### src/rtl/qspi_pkg.sv
// Shared types and default widths for the QSPI serial-clock engine.
package qspi_pkg;

  localparam int DEF_DIV_W = 16;
  localparam int DEF_CNT_W = 8;

  typedef enum logic [1:0] {
    IDLE,
    SETUP,
    RUN,
    HOLD
  } state_t;

  typedef struct packed {
    logic cpol;
    logic cpha;
  } spi_mode_t;

  // Width of the shared SETUP/HOLD gap counter, which counts 0..max-1.
  function automatic int gap_width(input int setup_cyc, input int hold_cyc);
    int m;
    m = (setup_cyc > hold_cyc) ? setup_cyc : hold_cyc;
    return (m < 2) ? 1 : $clog2(m);
  endfunction

endpackage

### src/rtl/qspi_div_counter.sv
// Half-period timer: down-counter with load, enable and zero flag.
// Reloads itself from load_val whenever it is enabled while at zero.
module qspi_div_counter #(
  parameter int W = 16
) (
  input  logic         clk,
  input  logic         rst,
  input  logic         load,
  input  logic [W-1:0] load_val,
  input  logic         en,
  output logic         zero
);

  logic [W-1:0] cnt_reg;

  always_ff @(posedge clk or posedge rst) begin
    if (rst) begin
      cnt_reg <= '0;
    end else if (load || (en && zero)) begin
      cnt_reg <= load_val;
    end else if (en) begin
      cnt_reg <= cnt_reg - W'(1);
    end
  end

  assign zero = (cnt_reg == '0);

endmodule

### src/rtl/qspi_sclk_engine.sv
// QSPI SCLK engine: CS framing, SCLK generation in all SPI modes, shift/sample strobes.
// Optional build macro QSPI_SCLK_STALL_EN lets stall_i freeze SCLK during RUN.
module qspi_sclk_engine
  import qspi_pkg::*;
#(
  parameter int DIV_W     = DEF_DIV_W,
  parameter int CNT_W     = DEF_CNT_W,
  parameter int SETUP_CYC = 1,
  parameter int HOLD_CYC  = 1
) (
  input  logic             clk_i,
  input  logic             rst_i,
  input  logic             start_i,
  input  logic             abort_i,
  input  logic             cpol_i,
  input  logic             cpha_i,
  input  logic [DIV_W-1:0] divider_i,
  input  logic [CNT_W-1:0] ncycles_i,
  input  logic             stall_i,
  output logic             sclk_o,
  output logic             cs_no,
  output logic             shift_o,
  output logic             sample_o,
  output logic             last_o,
  output logic             busy_o,
  output logic             done_o
);

  localparam int GAP_W = gap_width(SETUP_CYC, HOLD_CYC);

  state_t           state_reg, state_next;
  spi_mode_t        mode_reg, mode_next;
  logic [DIV_W-1:0] div_reg, div_next;
  logic [CNT_W-1:0] ncyc_reg, ncyc_next;
  logic [GAP_W-1:0] gap_reg, gap_next;
  logic [CNT_W:0]   edge_reg, edge_next;
  logic             sclk_reg, sclk_next;
  logic             cs_n_reg, shift_reg, shift_next;
  logic             sample_reg, sample_next, last_reg, last_next;
  logic             busy_reg, done_reg, done_next;

  logic stall_eff;
  logic half_zero;
  logic tick;
  logic final_edge;
  logic last_lead;

`ifdef QSPI_SCLK_STALL_EN
  assign stall_eff = stall_i;
`else
  logic unused_stall;
  assign unused_stall = stall_i;
  assign stall_eff    = 1'b0;
`endif

  qspi_div_counter #(
    .W(DIV_W)
  ) u_half_timer (
    .clk      (clk_i),
    .rst      (rst_i),
    .load     (state_reg == SETUP),
    .load_val (div_reg),
    .en       ((state_reg == RUN) && !stall_eff),
    .zero     (half_zero)
  );

  // Toggle index k is 0-based: even k is a leading edge, 2n+1 is the final edge.
  assign tick       = (state_reg == RUN) && half_zero && !stall_eff;
  assign final_edge = (edge_reg == {ncyc_reg, 1'b1});
  assign last_lead  = (edge_reg == {ncyc_reg, 1'b0});

  always_comb begin
    state_next  = state_reg;
    mode_next   = mode_reg;
    div_next    = div_reg;
    ncyc_next   = ncyc_reg;
    gap_next    = gap_reg;
    edge_next   = edge_reg;
    sclk_next   = sclk_reg;
    shift_next  = 1'b0;
    sample_next = 1'b0;
    last_next   = 1'b0;
    done_next   = 1'b0;

    case (state_reg)
      IDLE: begin
        sclk_next = cpol_i;
        if (start_i) begin
          state_next     = SETUP;
          mode_next.cpol = cpol_i;
          mode_next.cpha = cpha_i;
          div_next       = divider_i;
          ncyc_next      = ncycles_i;
          gap_next       = '0;
          edge_next      = '0;
          shift_next     = ~cpha_i;
        end
      end
      SETUP: begin
        if (gap_reg == GAP_W'(SETUP_CYC - 1)) begin
          state_next = RUN;
          gap_next   = '0;
        end else begin
          gap_next = gap_reg + GAP_W'(1);
        end
      end
      RUN: begin
        if (tick) begin
          sclk_next = ~sclk_reg;
          edge_next = edge_reg + (CNT_W + 1)'(1);
          if (!edge_reg[0]) begin
            shift_next  = mode_reg.cpha;
            sample_next = ~mode_reg.cpha;
            last_next   = ~mode_reg.cpha && last_lead;
          end else begin
            shift_next  = ~mode_reg.cpha && !final_edge;
            sample_next = mode_reg.cpha;
            last_next   = mode_reg.cpha && final_edge;
          end
          if (final_edge) begin
            state_next = HOLD;
            gap_next   = '0;
          end
        end
      end
      HOLD: begin
        if (gap_reg == GAP_W'(HOLD_CYC - 1)) begin
          state_next = IDLE;
          done_next  = 1'b1;
        end else begin
          gap_next = gap_reg + GAP_W'(1);
        end
      end
      default: state_next = IDLE;
    endcase

    // Abort overrides everything, including a start in the same cycle.
    if (abort_i) begin
      state_next  = IDLE;
      shift_next  = 1'b0;
      sample_next = 1'b0;
      last_next   = 1'b0;
      done_next   = 1'b0;
      sclk_next   = (state_reg == IDLE) ? cpol_i : mode_reg.cpol;
    end
  end

  always_ff @(posedge clk_i or posedge rst_i) begin
    if (rst_i) begin
      state_reg  <= IDLE;
      mode_reg   <= '0;
      div_reg    <= '0;
      ncyc_reg   <= '0;
      gap_reg    <= '0;
      edge_reg   <= '0;
      sclk_reg   <= 1'b0;
      cs_n_reg   <= 1'b1;
      shift_reg  <= 1'b0;
      sample_reg <= 1'b0;
      last_reg   <= 1'b0;
      busy_reg   <= 1'b0;
      done_reg   <= 1'b0;
    end else begin
      state_reg  <= state_next;
      mode_reg   <= mode_next;
      div_reg    <= div_next;
      ncyc_reg   <= ncyc_next;
      gap_reg    <= gap_next;
      edge_reg   <= edge_next;
      sclk_reg   <= sclk_next;
      cs_n_reg   <= (state_next == IDLE);
      shift_reg  <= shift_next;
      sample_reg <= sample_next;
      last_reg   <= last_next;
      busy_reg   <= (state_next != IDLE);
      done_reg   <= done_next;
    end
  end

  assign sclk_o   = sclk_reg;
  assign cs_no    = cs_n_reg;
  assign shift_o  = shift_reg;
  assign sample_o = sample_reg;
  assign last_o   = last_reg;
  assign busy_o   = busy_reg;
  assign done_o   = done_reg;

endmodule

### config.mk
export PLATFORM = asap7
export DESIGN_NAME = qspi_sclk_engine
export DESIGN_NICKNAME = d
export VERILOG_FILES = /design/src/rtl/qspi_pkg.sv /design/src/rtl/qspi_div_counter.sv /design/src/rtl/qspi_sclk_engine.sv
export SDC_FILE = /design/constraint.sdc
export NUM_CORES = 1
export LEC_CHECK = 0
export BUFFER_PORTS_ARGS = -buffer_cell BUFx2_ASAP7_75t_R
export CORE_ASPECT_RATIO = 1.25
export CORE_MARGIN = 1
export CORE_UTILIZATION = 60
export CORNER = BC
export CTS_CLUSTER_SIZE = 12
export DETAILED_ROUTE_END_ITERATION = 8
export PLACE_DENSITY = 0.79
export SYNTH_ARGS = -nofsm -noshare
export SYNTH_HDL_FRONTEND = slang
export SYNTH_HIERARCHICAL = 1
export SYNTH_MINIMUM_KEEP_SIZE = 0
export SYNTH_SLANG_ARGS = --single-unit
### constraint.sdc
# times in ps, capacitances in fF
create_clock -name clk_i -period 720 [get_ports clk_i]
set_input_delay 0 -clock clk_i [delete_from_list [all_inputs] [get_ports clk_i]]
set_output_delay 0 -clock clk_i [all_outputs]
set_load 1 [all_outputs]
==> summary.md, run 1 <==
| Metric | Value |
|---|---|
| Clock tree buffer depth | 2 |
| Max frequency | 3.79 GHz |
| Result of the run | complete, no violations |
| Via Count | 3,602 |
| Vias in the first global route | 3,539 |
| Ant diodes | 0 |
| P_sw | 111 uW |
| Final Max Slew Viols | 0 |
| CP Data Arrival Time | 295 ps |
| Largest net degree at the start of global routing | 45 |
| Chip Width | 10.1 um |
| Net Sw Frac | 35.0% |
| Syn Inst Count | 338 |
| Crit. End Element | flop |
| Synth Cell Area | 49.0 um2 |
| Cell taking the most area after synthesis | DFFASRHQNx1 |
| Pwr Total | 318 uW |
| Num CTS Buffers | 9 |
| CTS sink cnt | 60 |
| Period utilisation layout | 36.7% |
| Worst reg2reg setup slack | 456 ps |
| Pwr dens | 5220 nW/um2 |
| DRT M2 WL | 299 um |
| Gpl congestion | 0.549 |
| Worst slew pin tran | 253 ps |
| Comb power frac | 31.5% |
| Pre-CTS setup slack | 464 ps |
| R2r endpoint | u_half_timer/cnt_reg[4] |
| Layout net count | 526 |
| HP Class | in -> async |
| Crit path max fanout | 23 |
| Top cells by area, synth | DFFASRHQNx1 (46%), OA21x2 (6.0%), INVx1 (4.0%) |
| Power share of the sequential group | 48.2% |
| Post-CTS sizing | 0 |
| Max-slew headroom | 20.8% |
| Post-CTS Setup Inserts | 0 |
| Die area | 122 um2 |
| Synth warn | 33 |
| Setup TNS Final | 0 ps |
| Clk pwr share | 20.3% |
| Clock skew | 3.50 ps |
| DRT Wirelength | 951 um |
| Maxcap violations | 0 |
| Starting density of the core | 61.0% |
| Average cell area after synthesis | 0.145 um2 |
| Pre-Repair DR Iteration Count | 3 |
| Remaining global-route overflow | 0 |
| Synth top area share | 46.4% |
| Clk root buf | BUFx2 |
| Post-DP HPWL | 595 um |
| Core Area | 80.4 um2 |
| Sequential area share after synthesis | 46.4% |
| Final ANT Viol Nets | 0 |
| PortBufs | 36 |
| CP required | 751 ps |
| Critical path, cell by cell | INVx2, OR2x2, INVx1, OR2x2, AND5x1, OR4x1 |
| Worst setup margin | 456 ps |
| Worst r2r src | state_reg[1] |
| M4 wire length | 75 um |
| Critical Path Max Stage Delay | 65 ps |
| Synth-to-layout area growth | 24.1% |
| Leak pwr | 29.9 nW |
| Critical Path Slowest Stage Cell | DFFASRHQNx1 |
| Most frequent CP cell | OR2x2 |
| 1st-iter DRT viols | 94 |
| Row cnt | 37 |
| Synth cell types | 39 |
| Die height | 12.1 um |
| Layout cell share with drive strength beyond 1 | 41.2% |
| Critical path class | reg -> reg |
| Internal Power | 206 uW |
| Max rail drop VDD | 0.00117 V |
| Final hold vios | 0 |
| Drt drc | 0 |
| CTS tree | built |
| Clock transition at path regs | 21 ps |
| Crit path time final | 264 ps |
| Clk Latency, worst-skew pair | 44 ps |
| Global-route wire length before repair | 1.59 mm |
| DR WL/cell | 1.67 um |
| # IOs | 38 |
| Final setup fails | 0 |
| H-Tree Depth | 3 |
| RSZ-0062 raised after global routing | no |
| Via density | 6.31 |
| Routed M3 length | 546 um |
| Startpoint Class | flop |
| Gr usage total | 10.3% |
| R2R depth | 6 |
| #FFs+latches synth | 60 |
## routing by layer
layer  share of wire (%)  global-route usage, %  vias to the layer above
M7                     0                      0                        -
M6                     0                      0                        0
M5                   3.0                   3.58                        0
M4                   7.9                   2.71                       38
M3                    57                   23.5                      204
M2                    31                   20.1                     1958
M1                     -                      -                     1402
## cell families after synthesis
group,Yosys count,synth area share [%]
AOI/OAI and AO/OA,67,15.4
and+or+nand+nor,133,26.8
xor gates and xnor gates,12,3.93
DFF,60,46.4
other,2,0.178
buffers and inverters,64,7.31
## cell usage in the layout (no fill, tap or decap), drive strengths merged, types with 2 or more instances in the layout
cell and instances:
AND2 9, AND3 22, AND4 14, AND5 8, AO21 12, AOI21 4, AOI211 7, BUF 119
DFFASRHQN 60, INV 46, NAND2 17, NAND3 2, NOR2 12, NOR3 2, OA21 29, OA211 4
OAI21 7, OR2 22, OR3 13, OR4 10, OR5 2, TIEHI 60, XNOR2 9, XOR2 3
## power by group through the flow
stage               Combinational (mW)  Clock, mW  Sequential [mW]
floorplan                       0.0852          0            0.150
CTS                             0.0986     0.0649            0.153
detailed placement              0.0881          0            0.156
finish                           0.100     0.0643            0.153
global placement                0.0868          0            0.155
global route                     0.105     0.0687            0.155
## layout make-up
type,instances,area (um2)
Clock buffer,13,0.948
Fill cell,385,19.5
Inverter,46,2.03
Multi-Input combinational cell,212,22.6
Sequential cell,60,22.7
Tap cell,74,2.16
Tie cell,60,2.62
Timing Repair Buffer,106,7.74
## synth_stat cells (all sizes together)
master	n
OR5	2
NOR2	12
OA211	4
OR2	22
INV	46
AND2	9
AO221	1
AOI21	4
BUF	18
NAND2	17
DFFASRHQN	60
TIEHI	2
OA21	29
AOI211	7
NAND3	2
NOR3	2
XOR2	3
OAI22	1
OR4	10
AO21	12
AO22	1
AND5	8
OAI21	7
AND4	14
OR3	13
AOI22	1
AND3	22
XNOR2	9
## worst max path at each step
stage / cells past startpoint / from / slack [ps] / endpoint
6_report: 6 / state_reg[1] / 456 / u_half_timer/cnt_reg[4]
3_5_place_dp: 7 / u_half_timer/cnt_reg[6] / 464 / edge_reg[4]
2_1_floorplan: 7 / u_half_timer/cnt_reg[6] / 479 / edge_reg[2]
4_1_cts: 7 / u_half_timer/cnt_reg[6] / 459 / edge_reg[4]
3_3_place_gp: 7 / u_half_timer/cnt_reg[6] / 464 / edge_reg[4]
5_1_grt: 3 / state_reg[1] / 449 / div_reg[6]
## what timing repair did
action,in CTS,in global routing
hold buffers,68,1
endpoints found under the setup margin,0,0
endpoints found under the hold margin,96,1
## worst max-delay path: cells and delay by family, from the launching register on
| family | cells | cell delay, ps |
|---|---|---|
| simple gates | 4 | 120 |
| flops | 1 | 65 |
| buf+inv | 2 | 59 |
## stage by stage
step / hold slack, ps / util (%) / area [um2] / cells
2_1_floorplan: 4.88 / - / 51.6 / 396
3_3_place_gp: 16.3 / 68.3 / 54.9 / 489
3_5_place_dp: 16.5 / 68.3 / 54.9 / 489
4_1_cts: 0.590 / 75.6 / 60.8 / 570
5_1_grt: 0.0300 / 75.7 / 60.9 / 571
6_report: 1.79 / 75.7 / 60.9 / 571
No activity file was read; power rests on OpenSTA's default activity.
==> run 2, diff against run 1 <==
- CORE_UTILIZATION: 60 -> 54
- PLACE_DENSITY: 0.79 -> 0.75
- clock period: 720 -> 220 ps (I/O delays scaled with it)
==> run 2 against run 1 <==
Against the previous run: fmax grew 22%; cell count grew 12%; non-clock buffer count grew 58; via count grew 9.4%; sequential share of layout area shrank 3.7 points; die area grew 9.0%; critical path depth grew 1; cell area grew 11%; critical path type unchanged.
==> summary.md, run 2 (synthesis results as in run 1) <==
| Metric | Value |
|---|---|
| Result of the run | complete, no violations |
| Crit path time final | 217 ps (-47.3 ps) |
| Vias in the first global route | 3,815 (+7.8%) |
| Max rail drop VDD | 0.00628 V (+440%) |
| Ant diodes | 0 (unchanged) |
| Final ANT Viol Nets | 0 (unchanged) |
| Max frequency | 4.61 GHz (+22%) |
| CP Data Arrival Time | 250 ps (-45 ps) |
| Most frequent cells in the layout | BUFx2 (135), DFFASRHQNx1 (60), TIEHIx1 (60), INVx1 (45), BUFx3 (37) |
| Remaining global-route overflow | 0 (unchanged) |
| 1st-iter DRT viols | 76 (-19%) |
| Starting density of the core | 54.9% (-6.1 points) |
| Global-route wire length before repair | 1.71 mm (+7.2%) |
| Clock transition at path regs | 24 ps (+4 ps) |
| Final Max Slew Viols | 0 (unchanged) |
| Die area | 133 um2 (+9.0%) |
| CP required | 253 ps (-498 ps) |
| Post-DP HPWL | 667 um (+12%) |
| Layout net count | 585 (+11%) |
| Worst slew pin tran | 97.5 ps (-156 ps) |
| PortBufs | 36 (unchanged) |
| Hold WS | 2.03 ps (+0.240 ps) |
| Crit path max fanout | 4 (-83%) |
| H-Tree Depth | 3 (unchanged) |
| RSZ-0062 raised after global routing | yes |
| Row cnt | 39 (+5.4%) |
| Clock skew | 4.23 ps (+0.729 ps) |
| Period utilisation layout | 98.5% (+62 points) |
| HP Class | in -> reg |
| Setup TNS Final | 0 ps (unchanged) |
| Via density | 6.19 (-1.9%) |
| Placed Cells | 526 (+7.6%) |
| Startpoint Class | flop |
| Gpl congestion | 0.578 (+5.4%) |
| Critical path class | reg -> reg |
| Pwr Total | 1.31 mW (+310%) |
| DRT Wirelength | 1.05 mm (+11%) |
| Maxcap violations | 0 (unchanged) |
| # IOs | 38 (unchanged) |
| Final setup fails | 0 (unchanged) |
| Pwr dens | 19,400 nW/um2 (+270%) |
| Num CTS Buffers | 9 (unchanged) |
| Core Area | 89.3 um2 (+11%) |
| Clock tree buffer depth | 2 (unchanged) |
| Post-Layout Cell Count | 637 (+12%) |
| Pre-Repair DR Iteration Count | 4 (+1) |
| Drt drc | 0 (unchanged) |
| Final hold vios | 0 (unchanged) |
| Max-slew headroom | 69.5% (+49 points) |
| Crit. End Element | flop |
| Leak pwr | 35.9 nW (+20%) |
| Via Count | 3,940 (+9.4%) |
| Largest net degree at the start of global routing | 35 (-22%) |
| CTS tree | built |
| Synth-to-layout area growth | 37.6% |
| Chip Width | 10.5 um (+4.3%) |
| Die height | 12.7 um (+4.5%) |
| Gr usage total | 9.94% (-0.35 points) |
| CTS sink cnt | 60 (unchanged) |
| Clk root buf | BUFx2 |
| Clk Latency, worst-skew pair | 46 ps (+2 ps) |
| Filler instances | 424 (+10%) |
| Commonest non-fill, non-tap cell in the layout | BUFx2 |
| DR WL/cell | 1.65 um (-0.65%) |
| Layout cell share with drive strength beyond 1 | 47.9% (+6.7 points) |
run 2: power breakdown:
| part | switching (mW) | leakage, nW | internal [mW] |
|---|---|---|---|
| combinational | 0.202 | 27.0 | 0.224 |
| clock | 0.153 | 1.91 | 0.257 |
| sequential | 0.0461 | 7.01 | 0.424 |
| total | 0.401 | 35.9 | 0.905 |
run 2: repair_timing:
item,4_1_cts,5_1_grt
hold buffers,76,14
hold endpoints to repair,63,14
setup buffers,1,3
pin swaps,3,12
setup endpoints to repair,1,15
resized for setup,0,1
cloned,0,1
run 2: metal layers:
| layer | routed length (um) | GRT usage (%) | vias up | part of all wire [%] |
|---|---|---|---|---|
| M7 | 0 | 0 | - | 0 |
| M6 | 0 | 0 | 0 | 0 |
| M5 | 32 | 3.40 | 2 | 3.0 |
| M4 | 92 | 2.92 | 39 | 8.7 |
| M3 | 593 | 22.3 | 226 | 56 |
| M2 | 335 | 19.6 | 2148 | 32 |
| M1 | - | - | 1525 | - |
run 2: layout make-up:
| type | instances | area [um2] | area share [%] |
|---|---|---|---|
| inverter | 46 | 2.03 | 3.00 |
| sequential | 60 | 22.7 | 33.7 |
| tie | 60 | 2.62 | 3.89 |
| timing repair buffer | 164 | 12.6 | 18.6 |
| multi-input combinational | 213 | 23.0 | 34.1 |
| clock buffer | 16 | 2.23 | 3.31 |
| tap | 78 | 2.27 | 3.37 |
run 2: path summary, 6_finish.rpt:
kind | startpoint | to | slack (ps) | cells after the start
max | u_half_timer/cnt_reg[10] | edge_reg[2] | 3 | 7
min | divider_i[0] | div_reg[0] | 2 | 5
max reg2reg | u_half_timer/cnt_reg[10] | edge_reg[2] | 3 | 7
min reg2reg | div_reg[7] | u_half_timer/cnt_reg[7] | 47 | 3
max in group asynchronous | rst_i | edge_reg[8] | 157 | 7
min in group asynchronous | rst_i | cs_no | 3 | 6
run 2: critical path, cell delays in order, from the launching register on:
cell and delay [ps]:
DFFASRHQNx1 46, AND4x1 25, AND4x2 29, AND2x4 16, AOI21x1 11, OR3x4 37
XOR2x2 25, AND2x2 14
run 2: through the flow:
step	setup slack, ps	area (um2)	utilization (%)
6_report	3.20	67.4	75.6
4_1_cts	0.116	66.0	73.9
3_3_place_gp	5.83	58.1	65.1
2_1_floorplan	-15.2	51.8	-
3_5_place_dp	5.23	58.1	65.1
5_1_grt	-3.15	67.4	75.6
